File: src/rtl/time_counter.sv
// BCD hours/minutes/seconds timekeeper with a RUN / SET_HR / SET_MIN set mode.
// Advances once per rising edge of the divider's 1 Hz square wave; all outputs are registered.
module time_counter #(
    parameter bit MODE_24H = 1'b1
) (
    input  logic       clk,
    input  logic       rst,
    input  logic       clk_1hz,
    input  logic       mode_btn,
    input  logic       inc_btn,
    output logic [1:0] hr_tens,
    output logic [3:0] hr_ones,
    output logic [2:0] min_tens,
    output logic [3:0] min_ones,
    output logic [2:0] sec_tens,
    output logic [3:0] sec_ones,
    output logic       pm,
    output logic       set_hr,
    output logic       set_min,
    output logic       day_pulse
);

    typedef enum logic [1:0] {
        RUN     = 2'd0,
        SET_HR  = 2'd1,
        SET_MIN = 2'd2
    } state_t;

    state_t     state_r;
    state_t     state_nxt_s;
    logic       clk_1hz_q_r;
    logic       tick_s;
    logic [7:0] sec_inc_s;
    logic [7:0] min_inc_s;
    logic [6:0] hr_inc_s;
    logic [1:0] hr_tens_nxt_s;
    logic [3:0] hr_ones_nxt_s;
    logic [2:0] min_tens_nxt_s;
    logic [3:0] min_ones_nxt_s;
    logic [2:0] sec_tens_nxt_s;
    logic [3:0] sec_ones_nxt_s;
    logic       pm_nxt_s;
    logic       day_pulse_nxt_s;

    // Returns {carry, tens, ones} for a 00..59 BCD field incremented by one.
    function automatic logic [7:0] inc_mod60(input logic [2:0] tens, input logic [3:0] ones);
        logic [7:0] r;
        if (ones == 4'd9) begin
            if (tens == 3'd5) begin
                r = {1'b1, 3'd0, 4'd0};
            end else begin
                r = {1'b0, tens + 3'd1, 4'd0};
            end
        end else begin
            r = {1'b0, tens, ones + 4'd1};
        end
        return r;
    endfunction

    // Returns {turn, tens, ones}; turn marks 23->00 (24h) or 11->12 (12h, flips am/pm).
    function automatic logic [6:0] inc_hours(input logic [1:0] tens, input logic [3:0] ones);
        logic [6:0] r;
        if (MODE_24H) begin
            if ((tens == 2'd2) && (ones == 4'd3)) begin
                r = {1'b1, 2'd0, 4'd0};
            end else if (ones == 4'd9) begin
                r = {1'b0, tens + 2'd1, 4'd0};
            end else begin
                r = {1'b0, tens, ones + 4'd1};
            end
        end else begin
            if ((tens == 2'd1) && (ones == 4'd1)) begin
                r = {1'b1, 2'd1, 4'd2};
            end else if ((tens == 2'd1) && (ones == 4'd2)) begin
                r = {1'b0, 2'd0, 4'd1};
            end else if (ones == 4'd9) begin
                r = {1'b0, tens + 2'd1, 4'd0};
            end else begin
                r = {1'b0, tens, ones + 4'd1};
            end
        end
        return r;
    endfunction

    // Next-state and next-time computation for all three modes.
    always_comb begin
        tick_s          = clk_1hz & ~clk_1hz_q_r;
        sec_inc_s       = inc_mod60(sec_tens, sec_ones);
        min_inc_s       = inc_mod60(min_tens, min_ones);
        hr_inc_s        = inc_hours(hr_tens, hr_ones);
        state_nxt_s     = state_r;
        hr_tens_nxt_s   = hr_tens;
        hr_ones_nxt_s   = hr_ones;
        min_tens_nxt_s  = min_tens;
        min_ones_nxt_s  = min_ones;
        sec_tens_nxt_s  = sec_tens;
        sec_ones_nxt_s  = sec_ones;
        pm_nxt_s        = pm;
        day_pulse_nxt_s = 1'b0;
        case (state_r)
            RUN: begin
                if (mode_btn) begin
                    state_nxt_s = SET_HR;
                end else begin
                    state_nxt_s = RUN;
                end
                if (tick_s) begin
                    {sec_tens_nxt_s, sec_ones_nxt_s} = sec_inc_s[6:0];
                    if (sec_inc_s[7]) begin
                        {min_tens_nxt_s, min_ones_nxt_s} = min_inc_s[6:0];
                        if (min_inc_s[7]) begin
                            {hr_tens_nxt_s, hr_ones_nxt_s} = hr_inc_s[5:0];
                            pm_nxt_s        = MODE_24H ? 1'b0 : (pm ^ hr_inc_s[6]);
                            // In 12h mode the day only ends when the turn happens from PM.
                            day_pulse_nxt_s = hr_inc_s[6] & (MODE_24H | pm);
                        end else begin
                            day_pulse_nxt_s = 1'b0;
                        end
                    end else begin
                        day_pulse_nxt_s = 1'b0;
                    end
                end else begin
                    day_pulse_nxt_s = 1'b0;
                end
            end
            SET_HR: begin
                if (mode_btn) begin
                    state_nxt_s = SET_MIN;
                end else if (inc_btn) begin
                    {hr_tens_nxt_s, hr_ones_nxt_s} = hr_inc_s[5:0];
                    pm_nxt_s = MODE_24H ? 1'b0 : (pm ^ hr_inc_s[6]);
                end else begin
                    state_nxt_s = SET_HR;
                end
            end
            SET_MIN: begin
                if (mode_btn) begin
                    state_nxt_s    = RUN;
                    sec_tens_nxt_s = 3'd0;
                    sec_ones_nxt_s = 4'd0;
                end else if (inc_btn) begin
                    {min_tens_nxt_s, min_ones_nxt_s} = min_inc_s[6:0];
                end else begin
                    state_nxt_s = SET_MIN;
                end
            end
            default: begin
                state_nxt_s = RUN;
            end
        endcase
    end

    // State, time digits and status flags, all registered.
    always_ff @(posedge clk) begin
        if (rst) begin
            state_r     <= RUN;
            clk_1hz_q_r <= 1'b0;
            hr_tens     <= MODE_24H ? 2'd0 : 2'd1;
            hr_ones     <= MODE_24H ? 4'd0 : 4'd2;
            min_tens    <= 3'd0;
            min_ones    <= 4'd0;
            sec_tens    <= 3'd0;
            sec_ones    <= 4'd0;
            pm          <= 1'b0;
            set_hr      <= 1'b0;
            set_min     <= 1'b0;
            day_pulse   <= 1'b0;
        end else begin
            state_r     <= state_nxt_s;
            clk_1hz_q_r <= clk_1hz;
            hr_tens     <= hr_tens_nxt_s;
            hr_ones     <= hr_ones_nxt_s;
            min_tens    <= min_tens_nxt_s;
            min_ones    <= min_ones_nxt_s;
            sec_tens    <= sec_tens_nxt_s;
            sec_ones    <= sec_ones_nxt_s;
            pm          <= pm_nxt_s;
            set_hr      <= (state_nxt_s == SET_HR);
            set_min     <= (state_nxt_s == SET_MIN);
            day_pulse   <= day_pulse_nxt_s;
        end
    end

endmodule

File: config.mk
export PLATFORM = ihp-sg13g2
export DESIGN_NAME = time_counter
export DESIGN_NICKNAME = d
export VERILOG_FILES = /design/src/rtl/time_counter.sv
export SDC_FILE = /design/constraint.sdc
export NUM_CORES = 1
export LEC_CHECK = 0
export BUFFER_PORTS_ARGS = -buffer_cell sg13g2_buf_2
export CORE_MARGIN = 20
export CORE_UTILIZATION = 56
export DETAILED_ROUTE_END_ITERATION = 10
export PLACE_DENSITY = 0.92
export SETUP_SLACK_MARGIN = 0.5
export SLEW_MARGIN = 20
export SYNTH_ARGS = -nofsm -noshare
export SYNTH_HDL_FRONTEND = slang
export SYNTH_SLANG_ARGS = --single-unit
File: constraint.sdc
create_clock -name clk -period 1.3 [get_ports clk]
set_input_delay 0.26 -clock clk [delete_from_list [all_inputs] [get_ports clk]]
set_output_delay 0.26 -clock clk [all_outputs]
set_load 0.03 [all_outputs]
==> results of run 1 <==
cells by family after synthesis:
| kind of cell | share of synthesized area, % |
|---|---|
| simple gates | 32.8 |
| xor+xnor | 0.537 |
| other cells | 0.537 |
| compound gates | 12.9 |
| flops | 43.5 |
| mux | 6.11 |
| buf+inv | 3.56 |
cells in the mapped netlist:
| master | count | area, µm² |
|---|---|---|
| a21oi_1 | 13 | 118 |
| or3_2 | 2 | 29.0 |
| tiehi | 1 | 7.26 |
| and4_2 | 1 | 16.3 |
| and2_1 | 4 | 36.3 |
| nand3_1 | 7 | 63.5 |
| buf_1 | 5 | 36.3 |
| nand4_1 | 3 | 32.7 |
| o21ai_1 | 17 | 154 |
| a21o_1 | 2 | 25.4 |
| nor2b_1 | 12 | 109 |
| mux2_1 | 8 | 145 |
| or2_2 | 1 | 10.9 |
| nor2_1 | 18 | 131 |
| mux2_2 | 1 | 20.0 |
| and4_1 | 2 | 29.0 |
| nor3_1 | 12 | 109 |
| xnor2_1 | 1 | 14.5 |
| inv_1 | 11 | 59.9 |
| nand2_1 | 16 | 116 |
| a221oi_1 | 2 | 29.0 |
| a22oi_1 | 2 | 21.7 |
| tielo | 1 | 7.26 |
| nand2_2 | 2 | 21.8 |
| nand2b_1 | 4 | 36.3 |
| nand3b_1 | 5 | 63.5 |
| and3_1 | 2 | 25.4 |
| dfrbpq_1 | 24 | 1180 |
| or3_1 | 2 | 25.4 |
| nor4_1 | 3 | 32.7 |
through the flow:
step	std cells	setup WS, ns	utilization, %
2_1_floorplan	207	0.122	-
3_3_place_gp	242	0.0386	72.3
3_5_place_dp	242	0.0176	72.3
4_1_cts	289	0.187	92.6
what timing repair did:
action                                  4_1_cts
pin swaps                                    12
endpoints found under the setup margin       44
gates resized for setup                      81
setup buffers                                39
==> flow_metrics.env, run 1 <==
export IMPL_ctsHoldBuffers=0
export IMPL_synthDistinctLibCells=30
export IMPL_ys_seq_area_share_pct=43.5
export IMPL_fp_dieW_um=109
export IMPL_error_line="[ERROR DPL-0038] Utilization greater than 100%, impossible to legalize"
export IMPL_initial_core_util_pct=60.8
export IMPL_yosys_warnings=1
export IMPL_failed_stage="global routing"
export IMPL_port_buffers=27
export IMPL_grt_worst_endpoint="hr_ones[1]$_SDFFE_PP0P_/D"
export IMPL_die_h_um=109
export IMPL_htreeDepth=2
export IMPL_synthCells=184
export IMPL_syn_avg_cell_area_um2=14.7
export IMPL_clkSinkCount=24
export IMPL_hpwlAfterDp_um=4050
export IMPL_status="aborted with a tool error"
export IMPL_cts_root_buffer="buf_2"
export IMPL_ys_seq_elements=24
export IMPL_placed_cell_area_mm2=0.00321
export IMPL_fp_row_count=17
export IMPL_io_pins=29
export IMPL_gp_congestion=0.497
export IMPL_grt_max_degree=9
export IMPL_cts_made_buffers=5
export IMPL_clk_path_buf_depth=2
export IMPL_endpoint_type="register data pin"
export IMPL_synth_area_mm2=0.00270
==> inputs of run 2 (changes only) <==
--- a/config.mk
+++ b/config.mk
@@ -6,11 +6,10 @@
 export NUM_CORES = 1
 export LEC_CHECK = 0
 export BUFFER_PORTS_ARGS = -buffer_cell sg13g2_buf_2
-export CORE_MARGIN = 20
-export CORE_UTILIZATION = 56
+export CORE_AREA = 20 20 111 114
 export DETAILED_ROUTE_END_ITERATION = 10
-export PLACE_DENSITY = 0.92
-export SETUP_SLACK_MARGIN = 0.5
+export DIE_AREA = 0 0 131 134
+export PLACE_DENSITY_LB_ADDON = 0.15
 export SLEW_MARGIN = 20
 export SYNTH_ARGS = -nofsm -noshare
 export SYNTH_HDL_FRONTEND = slang
==> flow_metrics.env, run 2 <==
export IMPL_antenna_found_initial=0
export IMPL_via_per_inst=5.57
export IMPL_finalSetupViolCount=0
export IMPL_end_kind="flop"
export IMPL_area_growth_pct=22.8
export IMPL_max_slew_margin_pct=89.4
export IMPL_drive_above_1_share_pct=15.6
export IMPL_synth_top_area_share_pct=43.5
export IMPL_dr_total_vias=1432
export IMPL_cp_slowest_stage_delay_ns=0.24
export IMPL_yosys_area_top_type="dfrbpq_1"
export IMPL_fp_row_count=24
export IMPL_grt_use_total_pct=4.38
export IMPL_cap_violations=0
export IMPL_syn_avg_cell_area_um2=14.7
export IMPL_fillerInstances=544
export IMPL_top_regs="hr_ones: 4 flops, min_ones: 4 flops, sec_ones: 4 flops"
export IMPL_core_area_mm2=0.00823
export IMPL_dieArea_mm2=0.0176
export IMPL_gp_congestion=0.482
export IMPL_drc=0
export IMPL_drtPass1Iterations=4
export IMPL_fin_cells=257
export IMPL_cts_root_buffer="buf_4"
export IMPL_path_delay_family="simple AND/OR/NAND/NOR gates"
export IMPL_clkSinkCount=24
export IMPL_die_h_um=134
export IMPL_fmax_mhz=829
export IMPL_critPathLaunchType="flop"
export IMPL_initial_core_util_pct=32.8
export IMPL_yosys_warnings=1
export IMPL_nWellTaps=0
export IMPL_crit_required_ns=1.37
export IMPL_grt_pass1_vias=1477
export IMPL_tightest_slew_ns=0.266
export IMPL_synth_common_cells="dfrbpq_1 (24), nor2_1 (18), o21ai_1 (17)"
export IMPL_drv_slew=0
export IMPL_p_per_area_mw_per_mm2=431
export IMPL_ys_flop_type="dfrbpq_1"
export IMPL_fp_dieW_um=131
export IMPL_setup_tns_final_ns=0
export IMPL_critPathSlowestCell="o21ai_1"
export IMPL_path_class="flop to flop"
export IMPL_drt_iter0_markers=74
export IMPL_path_buf_inv=0
export IMPL_final_cell_mix="buf_2 (28), dfrbpq_1 (24), tiehi (24), buf_1 (22), nor2_1 (18)"
export IMPL_worst_path_max_fanout=5
export IMPL_final_util_pct=40.3
export IMPL_postCtsSetupRepairBufs=0
export IMPL_finalCritPeriodShare_pct=92.7
export IMPL_clk_latency_ns=0.19
export IMPL_holdWs_ns=0.232
export IMPL_ctsHoldBuffers=0
export IMPL_hold_path_class="input port to flop"
export IMPL_avgRoutedWirePerCell_um=20.7
export IMPL_cp_cell_sequence="nand3b_1, or3_2, o21ai_1, mux2_2, nor2_1"
export IMPL_power_w=0.00143
export IMPL_htreeDepth=2
export IMPL_cp_arrival_ns=1.28
export IMPL_grt_pass1_wl_um=8640
export IMPL_synth_area_mm2=0.00270
export IMPL_cts_resized=0
export IMPL_antenna_cells=0
export IMPL_status="finished clean"
export IMPL_layout_commonest_cell="buf_2"
export IMPL_synthCells=184
export IMPL_clk_path_buf_depth=2
export IMPL_ant_nets=0
export IMPL_tritoncts="done"
export IMPL_power_leakage_nw=314
export IMPL_grt_max_degree=9
export IMPL_port_buffers=27
export IMPL_ys_seq_area_share_pct=43.5
export IMPL_hold_viol=0
export IMPL_synthDistinctLibCells=30
export IMPL_fin_worst_skew_ns=0.00317
export IMPL_synth_area_leaders="dfrbpq_1 (44%), o21ai_1 (5.7%), mux2_1 (5.4%)"
export IMPL_ys_seq_elements=24
export IMPL_yosysMostFrequentCell="dfrbpq_1"
export IMPL_hpwlAfterDp_um=4260
export IMPL_drv_fanout=0
export IMPL_grt_overflow=0
export IMPL_drt_wl_total_um=5310
export IMPL_cts_made_buffers=5
export IMPL_ir_drop_v=0.00332
export IMPL_nNetsFinal=264
export IMPL_rsz0062_at_grt="false"
export IMPL_fin_crit_ns=1.21
export IMPL_clk_pin_slew_ns=0.05
export IMPL_io_pins=29
export IMPL_place_inst=252
==> run 2: final timing paths <==
check,from,to,slack (ns),depth (start not counted)
min reg2reg,hr_tens[1]$_SDFFE_PP0P_,hr_tens[1]$_SDFFE_PP0P_,0.33,2
max,sec_tens[1]$_SDFFE_PP0P_,min_ones[1]$_SDFFE_PP0P_,0.09,5
max reg2reg,sec_tens[1]$_SDFFE_PP0P_,min_ones[1]$_SDFFE_PP0P_,0.09,5
min,clk_1hz,clk_1hz_q_r$_SDFF_PP0_,0.23,2
==> run 2: cells by family after synthesis <==
group | synth area share [%]
AOI/OAI and AO/OA | 12.9
and+or+nand+nor | 32.8
muxes | 6.11
other | 0.537
xor gates and xnor gates | 0.537
DFF | 43.5
buffers and inverters | 3.56
==> run 2: power breakdown <==
part           internal, W  switching [W]  total (W)
logic            0.0000367      0.0000814   0.000118
clock network     0.000142       0.000151   0.000293
registers          0.00101     0.00000727    0.00102
==> run 2: worst reg2reg max path: stages, from the launching register on <==
cell and delay, ns:
dfrbpq_1 0.21, nand3b_1 0.14, or3_2 0.22, o21ai_1 0.24, mux2_2 0.23, nor2_1 0.05
==> run 2: through the flow <==
step,worst slack (ns),area (µm²)
after floorplan,0.0341,2870
after global placement,0.0430,3250
after detailed placement,0.0378,3250
after CTS,0.0909,3320
after global routing,0.0240,3320
final,0.0944,3320
==> run 2: layer usage <==
metal,global-route usage [%],up-vias,wire length (µm)
Metal1,-,787,-
Metal2,10.7,631,2720
Metal3,7.31,14,2520
Metal4,0,0,68
Metal5,0,-,0
==> run 2: layout make-up <==
type / instances / area, µm² / area share (%)
Clock buffer: 5 / 72.6 / 2.19
Multi-Input combinational cell: 142 / 1420 / 42.6
Inverter: 11 / 59.9 / 1.80
Timing Repair Buffer: 50 / 414 / 12.5
Tie cell: 25 / 181 / 5.47
Sequential cell: 24 / 1180 / 35.4
Note: power is estimated with default switching activity, not from simulation.
==> inputs of run 3 (changes only) <==
==> constraint.sdc (replaced) <==
create_clock -name clk -period 1.46 [get_ports clk]
set_input_delay 0.292 -clock clk [delete_from_list [all_inputs] [get_ports clk]]
set_output_delay 0.292 -clock clk [all_outputs]
set_load 0.03 [all_outputs]
==> flow_metrics.env, run 3 (synthesis results as in run 2) <==
export IMPL_cp_cell_sequence="nand2_2, or3_2, o21ai_1, buf_1, mux2_2, nor2_1"
export IMPL_critPathLaunchType="flop"
export IMPL_tritoncts="done"
export IMPL_nWellTaps=0
export IMPL_fin_worst_skew_ns=0.00777
export IMPL_power_leakage_nw=317
export IMPL_fin_cells=248
export IMPL_top_regs="hr_ones: 4 flops, min_ones: 4 flops, sec_ones: 4 flops"
export IMPL_finalCritPeriodShare_pct=85.2
export IMPL_clk_pin_slew_ns=0.04
export IMPL_grt_pass1_vias=1445
export IMPL_power_w=0.00128
export IMPL_drv_fanout=0
export IMPL_drv_slew=0
export IMPL_path_delay_family="simple AND/OR/NAND/NOR gates"
export IMPL_dr_total_vias=1376
export IMPL_place_inst=243
export IMPL_hold_depth=2
export IMPL_via_per_inst=5.55
export IMPL_cp_arrival_ns=1.31
export IMPL_finalSetupViolCount=0
export IMPL_clkSinkCount=24
export IMPL_tightest_slew_ns=0.333
export IMPL_path_class="flop to flop"
export IMPL_antenna_found_initial=0
export IMPL_ctsHoldBuffers=0
export IMPL_antenna_cells=0
export IMPL_grt_use_total_pct=4.36
export IMPL_final_cell_area_mm2=0.00325
export IMPL_nNetsFinal=255
export IMPL_die_h_um=134
export IMPL_initial_core_util_pct=32.8
export IMPL_port_buffers=27
export IMPL_ir_drop_v=0.00539
export IMPL_path_buf_inv=1
export IMPL_rsz0062_at_grt="false"
export IMPL_fp_row_count=24
export IMPL_end_kind="flop"
export IMPL_fillerInstances=554
export IMPL_grt_pass1_wl_um=8650
export IMPL_drc=0
export IMPL_htreeDepth=2
export IMPL_cp_slowest_stage_delay_ns=0.25
export IMPL_hold_path_class="input port to flop"
export IMPL_area_growth_pct=20.3
export IMPL_cts_root_buffer="buf_4"
export IMPL_fmax_mhz=804
export IMPL_p_per_area_mw_per_mm2=393
export IMPL_worst_path_max_fanout=6
export IMPL_final_util_pct=39.5
export IMPL_drive_above_1_share_pct=15.7
export IMPL_core_area_mm2=0.00823
export IMPL_hold_viol=0
export IMPL_cts_resized=0
export IMPL_path_depth=6
export IMPL_grt_max_degree=9
export IMPL_layout_commonest_cell="buf_2"
export IMPL_clk_latency_ns=0.20
export IMPL_fin_crit_ns=1.24
export IMPL_io_pins=29
export IMPL_max_slew_margin_pct=86.7
export IMPL_cap_violations=0
export IMPL_drt_wl_total_um=5230
export IMPL_critPathSlowestCell="dfrbpq_1"
export IMPL_grt_overflow=0
export IMPL_clk_path_buf_depth=2
export IMPL_postCtsSetupRepairBufs=0
export IMPL_final_cell_mix="buf_2 (27), dfrbpq_1 (24), tiehi (24), nor2_1 (18), o21ai_1 (17)"
export IMPL_ant_nets=0
export IMPL_avgRoutedWirePerCell_um=21.1
export IMPL_drtPass1Iterations=4
export IMPL_placed_cell_area_mm2=0.00318
export IMPL_hpwlAfterDp_um=4130
export IMPL_dieArea_mm2=0.0176
export IMPL_status="finished clean"
export IMPL_drt_iter0_markers=69
export IMPL_fp_dieW_um=131
export IMPL_cts_made_buffers=5
export IMPL_setup_tns_final_ns=0
export IMPL_crit_required_ns=1.53
export IMPL_reg2reg_depth=6
export IMPL_gp_congestion=0.485
-- run 3: worst paths after layout --
check / startpoint / end / slack [ns]
worst max-delay path: sec_ones[3]$_SDFFE_PP0P_ / min_ones[1]$_SDFFE_PP0P_ / 0.22
worst min-delay path: clk_1hz / clk_1hz_q_r$_SDFF_PP0_ / 0.26
worst max register to register: sec_ones[3]$_SDFFE_PP0P_ / min_ones[1]$_SDFFE_PP0P_ / 0.22
worst min register to register: hr_tens[1]$_SDFFE_PP0P_ / hr_tens[1]$_SDFFE_PP0P_ / 0.34
-- run 3: per-layer routing --
metal   vias up  wire length, µm  GRT usage [%]
Metal3       12             2450           7.19
Metal4        0               61              0
Metal5        -                0              0
Metal1      770                -              -
Metal2      594             2720           10.7
-- run 3: worst register-to-register path: stages, from the launching register on --
cell	delay, ns
dfrbpq_1	0.25
nand2_2	0.11
or3_2	0.24
o21ai_1	0.11
buf_1	0.16
mux2_2	0.20
nor2_1	0.05
-- run 3: metrics by stage --
step                hold WS [ns]  setup slack (ns)
global placement           0.316             0.109
floorplan                  0.378             0.194
global route               0.246            0.0677
detailed placement         0.330            0.0693
finish                     0.260             0.217
CTS                        0.249             0.197
-- run 3: final cells by class --
type	count	area (µm²)	area share, %
inverters	11	59.9	1.84
repair buffers	41	347	10.7
flip-flops and latches	24	1180	36.2
multi-input cells	142	1420	43.5
clock buffers	5	72.6	2.23
tie cells	25	181	5.58
-- run 3: power by group --
group          internal, W  switching, W
combinational    0.0000311     0.0000709
sequential        0.000901    0.00000730
clock             0.000126      0.000142
